$ cat src/rtl/cpu_pkg.sv
// Shared CPU pipeline types: default widths and the EX/MEM control bundles.
package cpu_pkg;

    localparam int unsigned XLEN_DEF  = 32;
    localparam int unsigned RW_DEF    = 5;
    localparam int unsigned CNT_W_DEF = 16;

    // Write-back stage control.
    typedef struct packed {
        logic jal;
        logic memtoreg;
        logic regwrite;
        logic regdst;
        logic lui;
    } wb_ctrl_t;

    // Memory stage control.
    typedef struct packed {
        logic memwrite;
        logic lb;
    } mem_ctrl_t;

    // Everything cleared by a flush: entry valid plus both control bundles.
    typedef struct packed {
        logic      valid;
        wb_ctrl_t  wb;
        mem_ctrl_t mem;
    } ex_mem_ctrl_t;

    localparam int unsigned CTRL_W = $bits(ex_mem_ctrl_t);

endpackage

$ cat src/rtl/ex_mem_reg_if.sv
// EX/MEM stage bus: EX-side inputs, MEM-side registered outputs and hazard exports.
interface ex_mem_reg_if #(
    parameter int unsigned XLEN  = 32,
    parameter int unsigned RW    = 5,
    parameter int unsigned CNT_W = 16
);
    logic             stall_i;
    logic             flush_i;
    logic             valid_i;
    logic [RW-1:0]    rw_i;
    logic             jal_i;
    logic             memwrite_i;
    logic             memtoreg_i;
    logic             regwrite_i;
    logic             regdst_i;
    logic             lb_i;
    logic             lui_i;
    logic [XLEN-1:0]  b_i;
    logic [XLEN-1:0]  imm_i;
    logic [XLEN-1:0]  pc_i;
    logic [XLEN-1:0]  alu_i;

    logic             valid_o;
    logic [RW-1:0]    rw_o;
    logic             jal_o;
    logic             memwrite_o;
    logic             memtoreg_o;
    logic             regwrite_o;
    logic             regdst_o;
    logic             lb_o;
    logic             lui_o;
    logic [XLEN-1:0]  b_o;
    logic [XLEN-1:0]  imm_o;
    logic [XLEN-1:0]  pc_o;
    logic [XLEN-1:0]  alu_o;
    logic             fwd_en_o;
    logic [RW-1:0]    fwd_rw_o;
    logic [XLEN-1:0]  fwd_data_o;
    logic             load_hazard_o;
    logic [CNT_W-1:0] stall_cnt_o;

    // EX stage / testbench side.
    modport master (
        output stall_i, flush_i, valid_i, rw_i, jal_i, memwrite_i, memtoreg_i,
               regwrite_i, regdst_i, lb_i, lui_i, b_i, imm_i, pc_i, alu_i,
        input  valid_o, rw_o, jal_o, memwrite_o, memtoreg_o, regwrite_o, regdst_o,
               lb_o, lui_o, b_o, imm_o, pc_o, alu_o, fwd_en_o, fwd_rw_o,
               fwd_data_o, load_hazard_o, stall_cnt_o
    );

    // Pipeline register side.
    modport slave (
        input  stall_i, flush_i, valid_i, rw_i, jal_i, memwrite_i, memtoreg_i,
               regwrite_i, regdst_i, lb_i, lui_i, b_i, imm_i, pc_i, alu_i,
        output valid_o, rw_o, jal_o, memwrite_o, memtoreg_o, regwrite_o, regdst_o,
               lb_o, lui_o, b_o, imm_o, pc_o, alu_o, fwd_en_o, fwd_rw_o,
               fwd_data_o, load_hazard_o, stall_cnt_o
    );

endinterface

$ cat src/rtl/pipe_field_reg.sv
// Generic pipeline field register: clear beats hold beats load.
module pipe_field_reg #(
    parameter int unsigned W = 1
) (
    input  logic         clk,
    input  logic         rst_n,
    input  logic         hold,
    input  logic         clear,
    input  logic [W-1:0] d,
    output logic [W-1:0] q
);

    // Async-reset field register with bubble clear and hold.
    always_ff @(posedge clk or negedge rst_n) begin
        if (!rst_n) begin
            q <= '0;
        end else if (clear) begin
            q <= '0;
        end else if (!hold) begin
            q <= d;
        end
    end

endmodule

$ cat src/rtl/ex_mem_reg.sv
// EX/MEM pipeline register with stall/flush, valid gating, forwarding/load-use
// exports and a saturating stall counter; BYPASS=1 gives the legacy passthrough.
module ex_mem_reg
    import cpu_pkg::*;
#(
    parameter int unsigned XLEN   = XLEN_DEF,
    parameter int unsigned RW     = RW_DEF,
    parameter int unsigned CNT_W  = CNT_W_DEF,
    parameter bit          BYPASS = 1'b0
) (
    input  logic          clk,
    input  logic          rst,
    ex_mem_reg_if.slave   bus
);

    localparam int unsigned DW = RW + 4 * XLEN;

    ex_mem_ctrl_t     ctrl_raw;
    ex_mem_ctrl_t     ctrl_s;
    logic [DW-1:0]    data_in;
    logic [DW-1:0]    data_s;
    logic [RW-1:0]    rw_s;
    logic [XLEN-1:0]  b_s;
    logic [XLEN-1:0]  imm_s;
    logic [XLEN-1:0]  pc_s;
    logic [XLEN-1:0]  alu_s;
    logic [CNT_W-1:0] cnt_s;
    logic [XLEN-1:0]  fwd_data;
    logic             rw_nz;

    // Collect the EX-side control and data into bundles.
    always_comb begin
        ctrl_raw              = '0;
        ctrl_raw.valid        = bus.valid_i;
        ctrl_raw.wb.jal       = bus.jal_i;
        ctrl_raw.wb.memtoreg  = bus.memtoreg_i;
        ctrl_raw.wb.regwrite  = bus.regwrite_i;
        ctrl_raw.wb.regdst    = bus.regdst_i;
        ctrl_raw.wb.lui       = bus.lui_i;
        ctrl_raw.mem.memwrite = bus.memwrite_i;
        ctrl_raw.mem.lb       = bus.lb_i;
    end

    assign data_in = {bus.rw_i, bus.b_i, bus.imm_i, bus.pc_i, bus.alu_i};

    generate
        if (BYPASS) begin : g_bypass
            // Legacy transparent stage: outputs follow inputs, no counting.
            assign ctrl_s = ctrl_raw;
            assign data_s = data_in;
            assign cnt_s  = '0;
        end else begin : g_reg
            ex_mem_ctrl_t     ctrl_d;
            logic [CNT_W-1:0] cnt_q;

            // Invalid entries must never write memory or the register file.
            always_comb begin
                ctrl_d              = ctrl_raw;
                ctrl_d.mem.memwrite = bus.memwrite_i & bus.valid_i;
                ctrl_d.wb.regwrite  = bus.regwrite_i & bus.valid_i;
            end

            pipe_field_reg #(.W(CTRL_W)) u_ctrl (
                .clk   (clk),
                .rst_n (rst),
                .hold  (bus.stall_i),
                .clear (bus.flush_i),
                .d     (ctrl_d),
                .q     (ctrl_s)
            );

            // Data and destination index survive a flush unchanged.
            pipe_field_reg #(.W(DW)) u_data (
                .clk   (clk),
                .rst_n (rst),
                .hold  (bus.stall_i | bus.flush_i),
                .clear (1'b0),
                .d     (data_in),
                .q     (data_s)
            );

            // Saturating count of stalled (non-flushed) edges.
            always_ff @(posedge clk or negedge rst) begin
                if (!rst) begin
                    cnt_q <= '0;
                end else if (bus.stall_i && !bus.flush_i && (cnt_q != {CNT_W{1'b1}})) begin
                    cnt_q <= cnt_q + CNT_W'(1);
                end
            end

            assign cnt_s = cnt_q;
        end
    endgenerate

    assign {rw_s, b_s, imm_s, pc_s, alu_s} = data_s;

    // Value the MEM stage would write back: link address, LUI result or ALU.
    always_comb begin
        fwd_data = alu_s;
        if (ctrl_s.wb.jal) begin
            fwd_data = pc_s + XLEN'(1);
        end else if (ctrl_s.wb.lui) begin
            fwd_data = XLEN'({imm_s[15:0], 16'h0000});
        end
    end

    assign rw_nz = |rw_s;

    assign bus.valid_o       = ctrl_s.valid;
    assign bus.rw_o          = rw_s;
    assign bus.jal_o         = ctrl_s.wb.jal;
    assign bus.memwrite_o    = ctrl_s.mem.memwrite;
    assign bus.memtoreg_o    = ctrl_s.wb.memtoreg;
    assign bus.regwrite_o    = ctrl_s.wb.regwrite;
    assign bus.regdst_o      = ctrl_s.wb.regdst;
    assign bus.lb_o          = ctrl_s.mem.lb;
    assign bus.lui_o         = ctrl_s.wb.lui;
    assign bus.b_o           = b_s;
    assign bus.imm_o         = imm_s;
    assign bus.pc_o          = pc_s;
    assign bus.alu_o         = alu_s;
    assign bus.fwd_en_o      = ctrl_s.valid & ctrl_s.wb.regwrite & ~ctrl_s.wb.memtoreg & rw_nz;
    assign bus.fwd_rw_o      = rw_s;
    assign bus.fwd_data_o    = fwd_data;
    assign bus.load_hazard_o = ctrl_s.valid & ctrl_s.wb.regwrite & ctrl_s.wb.memtoreg & rw_nz;
    assign bus.stall_cnt_o   = cnt_s;

endmodule

$ cat src/flat_wrapper.sv
// flat-port wrapper written by rule: the top's interface ports become plain ports
module ex_mem_reg_flat import cpu_pkg::*;
#(
    parameter int unsigned XLEN   = XLEN_DEF,
    parameter int unsigned RW     = RW_DEF,
    parameter int unsigned CNT_W  = CNT_W_DEF,
    parameter bit          BYPASS = 1'b0
)
  (clk, rst, bus_stall_i, bus_flush_i, bus_valid_i, bus_rw_i, bus_jal_i, bus_memwrite_i, bus_memtoreg_i, bus_regwrite_i, bus_regdst_i, bus_lb_i, bus_lui_i, bus_b_i, bus_imm_i, bus_pc_i, bus_alu_i, bus_valid_o, bus_rw_o, bus_jal_o, bus_memwrite_o, bus_memtoreg_o, bus_regwrite_o, bus_regdst_o, bus_lb_o, bus_lui_o, bus_b_o, bus_imm_o, bus_pc_o, bus_alu_o, bus_fwd_en_o, bus_fwd_rw_o, bus_fwd_data_o, bus_load_hazard_o, bus_stall_cnt_o);
  ex_mem_reg_if #(.XLEN(XLEN), .RW(RW), .CNT_W(CNT_W)) bus_i ();
  input  logic clk;
  input  logic rst;
  input wire logic [$bits(bus_i.stall_i)-1:0] bus_stall_i;
  input wire logic [$bits(bus_i.flush_i)-1:0] bus_flush_i;
  input wire logic [$bits(bus_i.valid_i)-1:0] bus_valid_i;
  input wire logic [$bits(bus_i.rw_i)-1:0] bus_rw_i;
  input wire logic [$bits(bus_i.jal_i)-1:0] bus_jal_i;
  input wire logic [$bits(bus_i.memwrite_i)-1:0] bus_memwrite_i;
  input wire logic [$bits(bus_i.memtoreg_i)-1:0] bus_memtoreg_i;
  input wire logic [$bits(bus_i.regwrite_i)-1:0] bus_regwrite_i;
  input wire logic [$bits(bus_i.regdst_i)-1:0] bus_regdst_i;
  input wire logic [$bits(bus_i.lb_i)-1:0] bus_lb_i;
  input wire logic [$bits(bus_i.lui_i)-1:0] bus_lui_i;
  input wire logic [$bits(bus_i.b_i)-1:0] bus_b_i;
  input wire logic [$bits(bus_i.imm_i)-1:0] bus_imm_i;
  input wire logic [$bits(bus_i.pc_i)-1:0] bus_pc_i;
  input wire logic [$bits(bus_i.alu_i)-1:0] bus_alu_i;
  output wire logic [$bits(bus_i.valid_o)-1:0] bus_valid_o;
  output wire logic [$bits(bus_i.rw_o)-1:0] bus_rw_o;
  output wire logic [$bits(bus_i.jal_o)-1:0] bus_jal_o;
  output wire logic [$bits(bus_i.memwrite_o)-1:0] bus_memwrite_o;
  output wire logic [$bits(bus_i.memtoreg_o)-1:0] bus_memtoreg_o;
  output wire logic [$bits(bus_i.regwrite_o)-1:0] bus_regwrite_o;
  output wire logic [$bits(bus_i.regdst_o)-1:0] bus_regdst_o;
  output wire logic [$bits(bus_i.lb_o)-1:0] bus_lb_o;
  output wire logic [$bits(bus_i.lui_o)-1:0] bus_lui_o;
  output wire logic [$bits(bus_i.b_o)-1:0] bus_b_o;
  output wire logic [$bits(bus_i.imm_o)-1:0] bus_imm_o;
  output wire logic [$bits(bus_i.pc_o)-1:0] bus_pc_o;
  output wire logic [$bits(bus_i.alu_o)-1:0] bus_alu_o;
  output wire logic [$bits(bus_i.fwd_en_o)-1:0] bus_fwd_en_o;
  output wire logic [$bits(bus_i.fwd_rw_o)-1:0] bus_fwd_rw_o;
  output wire logic [$bits(bus_i.fwd_data_o)-1:0] bus_fwd_data_o;
  output wire logic [$bits(bus_i.load_hazard_o)-1:0] bus_load_hazard_o;
  output wire logic [$bits(bus_i.stall_cnt_o)-1:0] bus_stall_cnt_o;
  assign bus_i.stall_i = bus_stall_i;
  assign bus_i.flush_i = bus_flush_i;
  assign bus_i.valid_i = bus_valid_i;
  assign bus_i.rw_i = bus_rw_i;
  assign bus_i.jal_i = bus_jal_i;
  assign bus_i.memwrite_i = bus_memwrite_i;
  assign bus_i.memtoreg_i = bus_memtoreg_i;
  assign bus_i.regwrite_i = bus_regwrite_i;
  assign bus_i.regdst_i = bus_regdst_i;
  assign bus_i.lb_i = bus_lb_i;
  assign bus_i.lui_i = bus_lui_i;
  assign bus_i.b_i = bus_b_i;
  assign bus_i.imm_i = bus_imm_i;
  assign bus_i.pc_i = bus_pc_i;
  assign bus_i.alu_i = bus_alu_i;
  assign bus_valid_o = bus_i.valid_o;
  assign bus_rw_o = bus_i.rw_o;
  assign bus_jal_o = bus_i.jal_o;
  assign bus_memwrite_o = bus_i.memwrite_o;
  assign bus_memtoreg_o = bus_i.memtoreg_o;
  assign bus_regwrite_o = bus_i.regwrite_o;
  assign bus_regdst_o = bus_i.regdst_o;
  assign bus_lb_o = bus_i.lb_o;
  assign bus_lui_o = bus_i.lui_o;
  assign bus_b_o = bus_i.b_o;
  assign bus_imm_o = bus_i.imm_o;
  assign bus_pc_o = bus_i.pc_o;
  assign bus_alu_o = bus_i.alu_o;
  assign bus_fwd_en_o = bus_i.fwd_en_o;
  assign bus_fwd_rw_o = bus_i.fwd_rw_o;
  assign bus_fwd_data_o = bus_i.fwd_data_o;
  assign bus_load_hazard_o = bus_i.load_hazard_o;
  assign bus_stall_cnt_o = bus_i.stall_cnt_o;
  ex_mem_reg #(.XLEN(XLEN), .RW(RW), .CNT_W(CNT_W), .BYPASS(BYPASS)) u_core (.clk(clk), .rst(rst), .bus(bus_i));
endmodule
$ cat config.mk
export PLATFORM = ihp-sg13g2
export DESIGN_NAME = ex_mem_reg_flat
export DESIGN_NICKNAME = d
export VERILOG_FILES = /design/src/rtl/cpu_pkg.sv /design/src/rtl/ex_mem_reg_if.sv /design/src/rtl/pipe_field_reg.sv /design/src/rtl/ex_mem_reg.sv /design/src/flat_wrapper.sv
export SDC_FILE = /design/constraint.sdc
export NUM_CORES = 1
export LEC_CHECK = 0
export BUFFER_PORTS_ARGS = -buffer_cell sg13g2_buf_4
export CAP_MARGIN = 10
export CORE_MARGIN = 24
export CORE_UTILIZATION = 52
export CTS_CLUSTER_SIZE = 7
export DETAILED_ROUTE_END_ITERATION = 12
export HOLD_SLACK_MARGIN = 0.08
export PLACE_DENSITY = 0.83
export SKIP_CTS_REPAIR_TIMING = 1
export SLEW_MARGIN = 20
export SYNTH_ARGS = -nofsm -noshare
export SYNTH_HDL_FRONTEND = slang
export SYNTH_HIERARCHICAL = 1
export SYNTH_SLANG_ARGS = --single-unit
$ cat constraint.sdc
create_clock -name clk -period 1.5 [get_ports clk]
set_input_delay 0.075 -clock clk [delete_from_list [all_inputs] [get_ports clk]]
set_output_delay 0.075 -clock clk [all_outputs]
set_load 0.05 [all_outputs]
Word level (Yosys, flattened, before mapping)
Cells that the tools add are included.

storage, ports and cells
  bits in registers = 157
  latch bits = 0
  memory bits (writable) = 0
  memory bits (read-only) = 0
  bits of input ports = 145
  output and inout bits = 196
  word-level logic and storage cells = 24
  memories = 0

cells by class
  add/sub/neg operators = 2
  multiply operators = 0
  divide/modulo/power cells = 0
  magnitude comparators = 0
  eq/ne operators = 2
  shift-type cells = 0
  muxes and demuxes = 4
  bitwise operators = 9
  reductions and logical operators = 4

operators with widths
  operator                 number
  $mux W32                 2
  $add A32 B1 Y32 const B  1
  $add A16 B1 Y16 const B  1
  $mux W8                  2
  $ne A16 B16 Y1 const B   1
  $and A1 B1 Y1            7
  $reduce_or A5 Y1         1
  $logic_and A1 B1 Y1      2
  $ne A2 B1 Y1 const B     1
  $logic_not A1 Y1         1
  $not A1 Y1               1
  $or A1 B1 Y1             1

Depth between registers and ports, before layout
Gate-level depths: netlist (run 1).

  word-level depth = 3
  gate-level depth with buffers = 6
  depth with buffers taken out = 5

By module
The synthesis (run 1) kept the hierarchy.

by module, submodules not included
  module                                 times used  cells each  area each (um2)  sequential area each (um2)
  pipe_field_reg at u_core.g_reg.u_data  1           577         11481.5          6515.5
  ex_mem_reg                             1           263         3392.6           783.8
  pipe_field_reg at u_core.g_reg.u_ctrl  1           33          618.7            391.9

Worst setup path after synthesis (run 1)
Ideal clock, no wire load.

  path type = register to output
  start = register u_core.g_reg.u_data.q[32]
  end = output port bus_fwd_data_o[22]
  arrival = 1.583 ns
  data required time = 1.425 ns
  path slack = -0.158 ns
  stages on the path, launching flop included = 7
  buffers on the path = 1
  path through = dfrbpq_1 -> nand4_1 -> nor3_2 -> buf_8 -> nand3_1 -> xor2_1 -> o21ai_1

between the ends
  longest elaborated chain between the ends = 2

RTL lines
  item                    RTL line              source
  start, declared         pipe_field_reg.sv:10  output logic [W-1:0] q
  start signal, assigned  pipe_field_reg.sv:16  q <= '0;
  start signal, assigned  pipe_field_reg.sv:18  q <= '0;
  start signal, assigned  pipe_field_reg.sv:20  q <= d;
  $add A32 B1 Y32         ex_mem_reg.sv:101     fwd_data = pc_s + XLEN'(1);
  $mux W32                ex_mem_reg.sv:100     if (ctrl_s.wb.jal) begin
  end, declared           flat_wrapper.sv:43    output wire logic [$bits(bus_i.fwd_data_o)-1:0] bus_fwd_data_o;

No other way between the ends.

Worst setup path in the final report (run 1)
  start = register u_core.g_reg.u_data.q[34]
  end = output port bus_fwd_data_o[12]

The elaborated chain is that of the path after synthesis.

==> qor.csv, run 1 <==
metric,value,unit
status,"finished, violations left",
violations,"max-fanout violations, negative setup slack",
wl_metal4,4.391,mm
timing.hold.ws,276.4,ps
timing.rr.start,u_core/bus.stall_cnt_o[1],
numClockSinks,157,
initial_utilization,52.86,%
yosys_register_bits,157,
grt_pass1_wl,60.83,mm
ir_worst_vdd,9.687,mV
n_antenna_cell,0,
fin_cells,1496,
cts_buffer_depth,3,
finClkSkew,8.530,ps
ys_warn_count,6,
slew_headroom,84.26,%
path_cells,nand4_1 > nor3_2 > buf_2 > buf_2 > nand2_1 > xor2_1 > o21ai_1 > buf_4,
timing.final.ws_setup,-286.0,ps
coreArea,29310,um2
grt_max_degree,134,
r2r_end,u_core/bus.stall_cnt_o[10],
critPathKind,reg -> out,
rrSetupSlack,50,ps
rsz0062_at_grt,true,
metal2Wirelength,27.75,mm
slew_viol_final,0,
cts_buffers,49,
drt_first_pass_iters,5,
synthFlopType,dfrbpq_1,
syn_to_final_growth,58.37,%
maxCapViolations,0,
ios,341,
ys_seq_area_share,49.64,%
clkLatencyLatePin,380,ps
nWellTaps,0,
synth.area.top_cells,"dfrbpq_1, a21oi_2, nand2b_1",
port_buffers,340,
overflow,0,
dpl_worst_slack,91.78,ps
yosys.area.top_type,dfrbpq_1,
finalInstanceArea,24540,um2
gr-usage-all-layers,11.26,%
drive_gt1_share,36.36,%
worstPathArrival,1710,ps
synth_cell_type_count,32,
drv_fanout,1,
first_global_vias,7808,
max_stage_delay,220,ps
dp_hpwl,33.79,mm
rows,45,
num_vias,9483,
grt_antenna_before_repair,0,
gp_congestion,0.6104,
cp-end-kind,output port,
cp_common_cell,buf_2,
placedInstanceArea,20060,um2
synth_commonest_cells,"nand2_1, dfrbpq_1, nand2b_1",
max_freq,0.5599,GHz
syn_avg_cell_area,17.75,um2
syn_inst,873,
routedWlPerCell,35.46,um
dieArea,48670,um2
critPathLaunch,u_core/g_reg.u_data/q[34],
tightest_slew,394.6,ps
die_x,220.6,um
vias_per_cell,6.339,
drt_iter0_markers,870,
synth_most_common_cell,nand2_1,
fin_crit,1786,ps
regArea,7720,um2
post-route-period-util,119.1,%
p_leak,600.3,nW
ctsHtreeMaxLevel,5,
reg2reg_depth,5,
crit_fanout,6,
die_h,220.6,um
syn_nets,1018,
yosysTopAreaCellShare,49.64,%
hold_viol,0,
crit_end,bus_fwd_data_o[12],
multi_input_area,6599,um2
hold_path.class,in -> reg,
wl_metal3,20.88,mm
crit_path_top_delay_cell,dfrbpq_2,
nFillCells,893,
drc_errors,0,
syn_area,15490,um2
placedCellCount,1255,
ant_nets,0,
root_buffer,buf_8,
critPathLaunchType,flop,
setup_viol,25,
cts_tree,built,
fin_nets,1637,
clkTransAtPathRegs,30,ps
required,1420,ps
p_per_area,526.9,nW/um2
wl,53.05,mm
==> critical path, delay by kind of cell (launching register included) <==
kind | cells | cell delay (ps)
compound gates | 1 | 140
buf+inv | 3 | 420
simple gates | 3 | 450
flops | 1 | 220
xor+xnor | 1 | 120
==> routing by layer <==
metal   GRT usage (%)  up-vias  part of all wire (%)
Metal1              -     4277                     -
Metal2          28.67     4617                    52
Metal3          17.46      581                    39
Metal4         0.1183        8                   8.3
Metal5              0        -                 0.066
==> power by group <==
| group | internal [mW] | switching (mW) | total (mW) |
|---|---|---|---|
| combinational | 0.940 | 1.12 | 2.06 |
| clock | 3.19 | 1.50 | 4.69 |
| sequential | 5.98 | 0.192 | 6.17 |
| total | 10.1 | 2.82 | 12.9 |
==> flip-flops by register name (all words and copies together) (netlist names) <==
register	cells
u_core/bus.stall_cnt_o	16
u_core/g_reg.u_data/q	133
u_core/g_reg.u_ctrl/q	8
==> worst min path at each step <==
stage,from,end,slack (ps),cells after the start
2_1_floorplan,bus_flush_i,u_core/g_reg.u_ctrl/q[0],130,1
3_3_place_gp,bus_flush_i,u_core/g_reg.u_ctrl/q[1],230,2
3_5_place_dp,bus_flush_i,u_core/g_reg.u_ctrl/q[6],230,2
4_1_cts,bus_flush_i,u_core/g_reg.u_ctrl/q[6],-170,2
5_1_grt,bus_imm_i[9],u_core/g_reg.u_data/q[73],260,4
6_report,bus_b_i[0],u_core/g_reg.u_data/q[96],280,4
==> per-stage QoR <==
stage / power, mW / TNS, ps / utilization [%]
6_report: 12.93 / -4437 / 83.71
5_1_grt: 13.25 / -7242 / 83.71
4_1_cts: 12.50 / -5699 / 73.70
3_5_place_dp: 7.884 / 0 / 68.44
3_3_place_gp: 7.850 / 0 / 68.44
2_1_floorplan: 7.157 / -9.817 / -
==> kinds of logic after synthesis <==
kind of cell,share of synthesized area [%]
AOI/OAI and AO/OA,14.31
xor gates and xnor gates,3.748
buffers and inverters,8.245
DFF,49.64
muxes,1.874
other,0.04685
and+or+nand+nor,22.13
==> layout make-up <==
cell class / count / area share, %
clock buffers: 52 / 6.219
clock inverters: 3 / 0.06655
inverters: 17 / 0.3771
multi-input cells: 638 / 26.89
flip-flops and latches: 157 / 31.46
tie cells: 1 / 0.02958
repair buffers: 628 / 34.95
==> cells in the final DEF, fill, tap and decap left out, types with 2 or more instances in the layout <==
cell type      count
and3_1             3
and4_1             7
nor2_1            18
xnor2_1           19
dfrbpq_2          16
nor2b_1            2
buf_1            118
xor2_1            21
buf_2             15
buf_4            335
a21oi_1           54
nand2_2            2
inv_1             20
nand2_1          160
nor4_2             4
or2_1              5
a22oi_1           10
dlygate4sd3_1    152
o21ai_1           11
buf_8             44
nor4_1             2
nand3_1           19
nor3_2             2
buf_16            16
nand2b_1         143
nand4_1           17
a21oi_2          106
dfrbpq_1         141
and3_2             2
and2_1            10
mux2_1            16
Power figures use the tool's default switching activity.
==> inputs of run 2 (changes only) <==
--- a/config.mk
+++ b/config.mk
@@ -5,14 +5,15 @@
 export SDC_FILE = /design/constraint.sdc
 export NUM_CORES = 1
 export LEC_CHECK = 0
+export ABC_AREA = 1
 export BUFFER_PORTS_ARGS = -buffer_cell sg13g2_buf_4
 export CAP_MARGIN = 10
 export CORE_MARGIN = 24
-export CORE_UTILIZATION = 52
+export CORE_UTILIZATION = 50
 export CTS_CLUSTER_SIZE = 7
 export DETAILED_ROUTE_END_ITERATION = 12
 export HOLD_SLACK_MARGIN = 0.08
-export PLACE_DENSITY = 0.83
+export PLACE_DENSITY = 0.82
 export SKIP_CTS_REPAIR_TIMING = 1
 export SLEW_MARGIN = 20
 export SYNTH_ARGS = -nofsm -noshare
==> run 2 against run 1 <==
Effect of this change: the flow still finishes with violations (max-fanout violations, negative setup slack); global-route usage grew 0.68 points; clock-buffer cell count is the same; cell count grew 6.9%; largest power group unchanged.
==> qor.csv, run 2 <==
metric,value,unit
cts_tree,built,
use_metal3,20.12,%
ir_worst_vdd,7.292,mV
fin_crit,2970,ps
root_buffer,buf_8,
syn_avg_cell_area,15.36,um2
grt.metal4_usage,0.4622,%
hold_path.class,in -> reg,
grt_max_degree,134,
crit_end,bus_fwd_data_o[27],
syn_area,13980,um2
yosysTopAreaCellShare,55.01,%
dp_hpwl,34.20,mm
gp_congestion,0.6170,
wl,56.54,mm
n_antenna_cell,0,
syn_inst,910,
setup_viol,44,
clkTransAtPathRegs,30,ps
ctsHtreeMaxLevel,5,
port_buffers,340,
critPathLaunch,u_core/g_reg.u_data/q[32],
reg2reg_depth,16,
finClkSkew,4.602,ps
maxCapViolations,0,
tightest_slew,307.0,ps
fin_cells,1599,
fin_nets,1740,
violations,"max-fanout violations, negative setup slack",
synth_most_common_cell,nand2_1,
ys_seq_area_share,55.01,%
largest_register,u_core/g_reg.u_data/q,
r2r_end,u_core/bus.stall_cnt_o[4],
grt_antenna_before_repair,0,
drt_first_pass_iters,5,
p_leak,495.3,nW
drv_fanout,1,
num_vias,10040,
critPathKind,reg -> out,
ant_nets,0,
cts_buffers,49,
vias_per_cell,6.278,
routedWlPerCell,35.36,um
first_global_vias,8110,
numClockSinks,157,
coreArea,27150,um2
gr-usage-metal2,28.03,%
total_power,12.99,mW
slew_headroom,87.75,%
synth.area.top_cells,"dfrbpq_1, nand2_1, nand3_1",
status,"finished, violations left",
nFillCells,721,
yosys_register_bits,157,
required,1420,ps
drc_errors,0,
rrSetupSlack,-450,ps
max_freq,0.3367,GHz
cp-end-kind,output port,
crit_path_top_delay_cell,nand4_1,
final_cell_mix,"buf_4, nand2_1, buf_1",
slew_viol_final,0,
syn_to_final_growth,72.39,%
yosys.area.top_type,dfrbpq_1,
hold_viol,0,
ios,341,
grt_pass1_wl,61.23,mm
critPathLaunchType,flop,
synth_commonest_cells,"nand2_1, nand3_1, dfrbpq_1",
p_per_area,539.1,nW/um2
die_h,215.2,um
timing.rr.start,u_core/bus.stall_cnt_o[0],
placedCellCount,1369,
largest_reg_flops,133,
rsz0062_at_grt,true,
drive_gt1_share,29.58,%
final_common_cell,buf_4,
cts_buffer_depth,3,
synthFlopType,dfrbpq_1,
crit_fanout,3,
overflow,0,
rows,43,
clkLatencyLatePin,370,ps
worstPathArrival,2900,ps
max_stage_delay,270,ps
synth_cell_type_count,28,
timing.final.ws_setup,-1470,ps
dieArea,46320,um2
gr-usage-all-layers,11.94,%
post-route-period-util,198.0,%
drt_iter0_markers,805,
grt.busiest_layer,Metal2,
die_x,215.2,um
cp_common_cell,nor3_2,
path_cells,nand2_2 > nor3_2 > nand4_1 > nor3_2 > nand4_1 > nor3_2 > nand4_1 > nor3_2 > nand4_1 > nor3_2 > nand3_1 > buf_1 > nor2_2 > buf_2 > inv_2 > nand2b_1 > nand3_1 > o21ai_1 > buf_4,
ys_warn_count,6,
tns,-28750,ps
nWellTaps,0,
initial_utilization,51.50,%
-- run 2: cell types whose count changed after synthesis, sizes merged, moves of 9 or more --
cell	previous run	this run
nand2b	143	13
nand4	17	4
a21oi	160	3
nor2	19	43
nand3	19	171
xor2	21	1
and2	10	0
inv	17	52
o21ai	11	45
nand2	162	325
a22oi	10	1
mux2	16	0
-- run 2: kinds of logic after synthesis --
logic type             synth area share (%)
AND/OR/NAND/NOR                       33.14
XOR/XNOR                              1.350
flip-flops                            55.01
other                               0.05191
buffers and inverters                 6.800
AO/OA/AOI/OAI                         3.646
-- run 2: metrics by stage --
| step | cell area, um2 | setup slack [ps] | hold WS (ps) | util, % |
|---|---|---|---|---|
| 6_report | 24100 | -1470 | 246.4 | 88.77 |
| 3_3_place_gp | 19710 | -726.4 | 237.1 | 72.61 |
| 2_1_floorplan | 14070 | -1145 | 172.0 | - |
| 3_5_place_dp | 19720 | -779.9 | 239.7 | 72.63 |
| 4_1_cts | 21260 | -1180 | -154.9 | 78.31 |
| 5_1_grt | 24100 | -1579 | 223.2 | 88.77 |
-- run 2: how the worst min path moves through the flow --
stage	startpoint	to	slack, ps	cells past startpoint
floorplan	rst	u_core/bus.stall_cnt_o[10]	170	0
global placement	bus_b_i[24]	u_core/g_reg.u_data/q[120]	240	3
detailed placement	bus_b_i[11]	u_core/g_reg.u_data/q[107]	240	3
CTS	bus_alu_i[7]	u_core/g_reg.u_data/q[7]	-150	3
global route	bus_alu_i[7]	u_core/g_reg.u_data/q[7]	220	4
finish	bus_alu_i[3]	u_core/g_reg.u_data/q[3]	250	4
-- run 2: layout make-up --
class | count | area, um2 | area share, %
Clock buffer | 52 | 1526 | 6.331
Clock inverter | 3 | 16.33 | 0.06775
Inverter | 52 | 301.2 | 1.250
Multi-Input combinational cell | 642 | 5460 | 22.65
Sequential cell | 157 | 7706 | 31.97
Tie cell | 2 | 14.52 | 0.06022
Timing Repair Buffer | 691 | 9079 | 37.67
-- run 2: routing by layer --
layer / wire length (um) / part of all wire, % / vias to the layer above
Metal2: 27930 / 49 / 4876
Metal1: - / - / 4431
Metal4: 4838 / 8.6 / 6
Metal3: 23740 / 42 / 725
Metal5: 24 / 0.042 / -
-- run 2: critical path: cells and delay by family (launching register included) --
kind / cells / cell delay [ps]
buffers and inverters: 4 / 390
DFF: 1 / 180
and+or+nand+nor: 14 / 1880
AOI/OAI and AO/OA: 1 / 70
-- run 2: power by group --
part	switching (mW)	total, mW	internal, mW
clock network	1.52	4.71	3.19
logic	1.24	2.16	0.919
registers	0.146	6.12	5.97
total	2.91	13.0	10.1
==> inputs of run 3 (changes only) <==
--- a/config.mk
+++ b/config.mk
@@ -8,7 +8,7 @@
 export ABC_AREA = 1
 export BUFFER_PORTS_ARGS = -buffer_cell sg13g2_buf_4
 export CAP_MARGIN = 10
-export CORE_MARGIN = 24
+export CORE_MARGIN = 25
 export CORE_UTILIZATION = 50
 export CTS_CLUSTER_SIZE = 7
 export DETAILED_ROUTE_END_ITERATION = 12
==> run 3 against run 2 <==
Effect of this change: the flow still finishes with violations (max-fanout violations, negative setup slack); non-clock buffer count decreased by 13; clock power decreased by 1%; combinational power about the same; largest power group unchanged; highest routed layer unchanged.
==> qor.csv, run 3 (same netlist as run 2, synthesis figures left out) <==
metric,value,unit
slew_viol_final,0,
metal2Wirelength,27.70,mm
setup_viol,51,
wl_metal4,4.242,mm
fin_crit,2859,ps
reg2reg_depth,16,
largest_reg_flops,133,
ctsHtreeMaxLevel,5,
critPathLaunchType,flop,
dp_hpwl,34.56,mm
tightest_slew,307.3,ps
first_global_vias,8152,
worstPathArrival,2780,ps
rows,43,
cts_buffer_depth,3,
vias_per_cell,6.195,
dieArea,47190,um2
status,"finished, violations left",
post-route-period-util,190.6,%
maxCapViolations,0,
rsz0062_at_grt,true,
grt_max_degree,134,
hold_viol,0,
cp.depth,17,
die_x,217.2,um
ios,341,
die_h,217.2,um
placedInstanceArea,19590,um2
grt_antenna_before_repair,0,
cp_common_cell,nor3_2,
wl_metal3,24.02,mm
slew_headroom,87.74,%
grt_pass1_wl,62.32,mm
crit_path_top_delay_cell,nand4_1,
drt_iter0_markers,813,
gr-usage-all-layers,11.73,%
final_common_cell,buf_4,
drc_errors,0,
cp_top_family,simple AND/OR/NAND/NOR gates,
drive_gt1_share,29.80,%
total_power,12.92,mW
wl,55.97,mm
p_leak,505.0,nW
num_vias,9813,
critPathBufInv,3,
hold_path.class,in -> reg,
clkLatencyLatePin,370,ps
largest_register,u_core/g_reg.u_data/q,
drv_fanout,1,
p_per_area,539.5,nW/um2
nWellTaps,0,
max_stage_delay,200,ps
critPathKind,reg -> out,
initial_utilization,51.65,%
n_antenna_cell,0,
hold_depth,4,
coreArea,27070,um2
numClockSinks,157,
finClkSkew,1.522,ps
drt_first_pass_iters,5,
timing.final.ws_setup,-1359,ps
finalInstanceArea,23940,um2
root_buffer,buf_8,
routedWlPerCell,35.34,um
max_freq,0.3498,GHz
violations,"max-fanout violations, negative setup slack",
path_cells,nand2_2 > nor3_2 > nand4_1 > nor3_2 > nand4_1 > nor3_2 > nand4_1 > nor3_2 > nand4_1 > nor3_2 > nand3_1 > buf_4 > nor3_2 > buf_1 > nor2_1 > o21ai_1 > buf_4,
cts_tree,built,
overflow,0,
clkTransAtPathRegs,30,ps
cp-end-kind,output port,
syn_to_final_growth,71.26,%
gp_congestion,0.6018,
fin_nets,1727,
cts_buffers,49,
final_cell_mix,"buf_4, nand2_1, nand3_1",
required,1420,ps
ir_worst_vdd,17.75,mV
crit_fanout,4,
port_buffers,340,
ant_nets,0,
[run 3: cell count changes in the layout (fill, tap and decap cells not counted), sizes merged]
cell  previous run  this run
buf            584       569
[run 3: worst reg2reg max path: stages (launching register included)]
cell and delay, ps:
dfrbpq_2 200, nand2_2 70, nor2_2 70, nand3_1 130, nor2_2 110, nand2_2 60, nor2_2 70, nand3_1 130
nor2_2 120, nand2_2 70, nor2_2 60, and3_1 140, nand2_2 60, nand2_2 90, inv_4 80, nand3_1 90
nor2b_2 130
[run 3: final cells by class]
type / instances / area, um2
Sequential cell: 157 / 7704
Multi-Input combinational cell: 642 / 5463
Timing Repair Buffer: 678 / 8929
Fill cell: 694 / 3128
Inverter: 52 / 306.6
Clock buffer: 50 / 1511
Tie cell: 2 / 14.52
Clock inverter: 3 / 16.33
[run 3: final timing paths]
check / from / end / slack, ps
max in group asynchronous: rst / u_core/g_reg.u_data/q[8] / 580
max: u_core/g_reg.u_data/q[32] / bus_fwd_data_o[30] / -1360
min: bus_pc_i[26] / u_core/g_reg.u_data/q[58] / 240
max reg2reg: u_core/bus.stall_cnt_o[1] / u_core/bus.stall_cnt_o[3] / -320
min reg2reg: u_core/g_reg.u_data/q[94] / u_core/g_reg.u_data/q[94] / 300
min in group asynchronous: rst / u_core/g_reg.u_data/q[129] / 340
[run 3: per-stage QoR]
stage                     cells  util (%)  setup WS [ps]  TNS, ps  hold slack, ps
after floorplan             911         -          -1145   -13760           172.0
after global placement     1358     72.35         -704.5    -6884           236.7
after detailed placement   1358     72.35         -765.9    -8374           239.0
after CTS                  1411     78.00          -1197   -17840          -156.7
after global routing       1584     88.45          -1553   -28570           226.5
final                      1584     88.45          -1359   -23420           244.7
[run 3: report_power, final]
group / internal (mW) / switching [mW]
Sequential: 5.97 / 0.144
Combinational: 0.913 / 1.23
Clock: 3.17 / 1.48
Total: 10.1 / 2.86
[run 3: metal layers]
metal	track usage, %	part of all wire (%)	up-vias
Metal1	-	-	4419
Metal2	27.32	49	4777
Metal3	20.03	43	615
Metal4	0.3120	7.6	2
Metal5	0	0.020	-
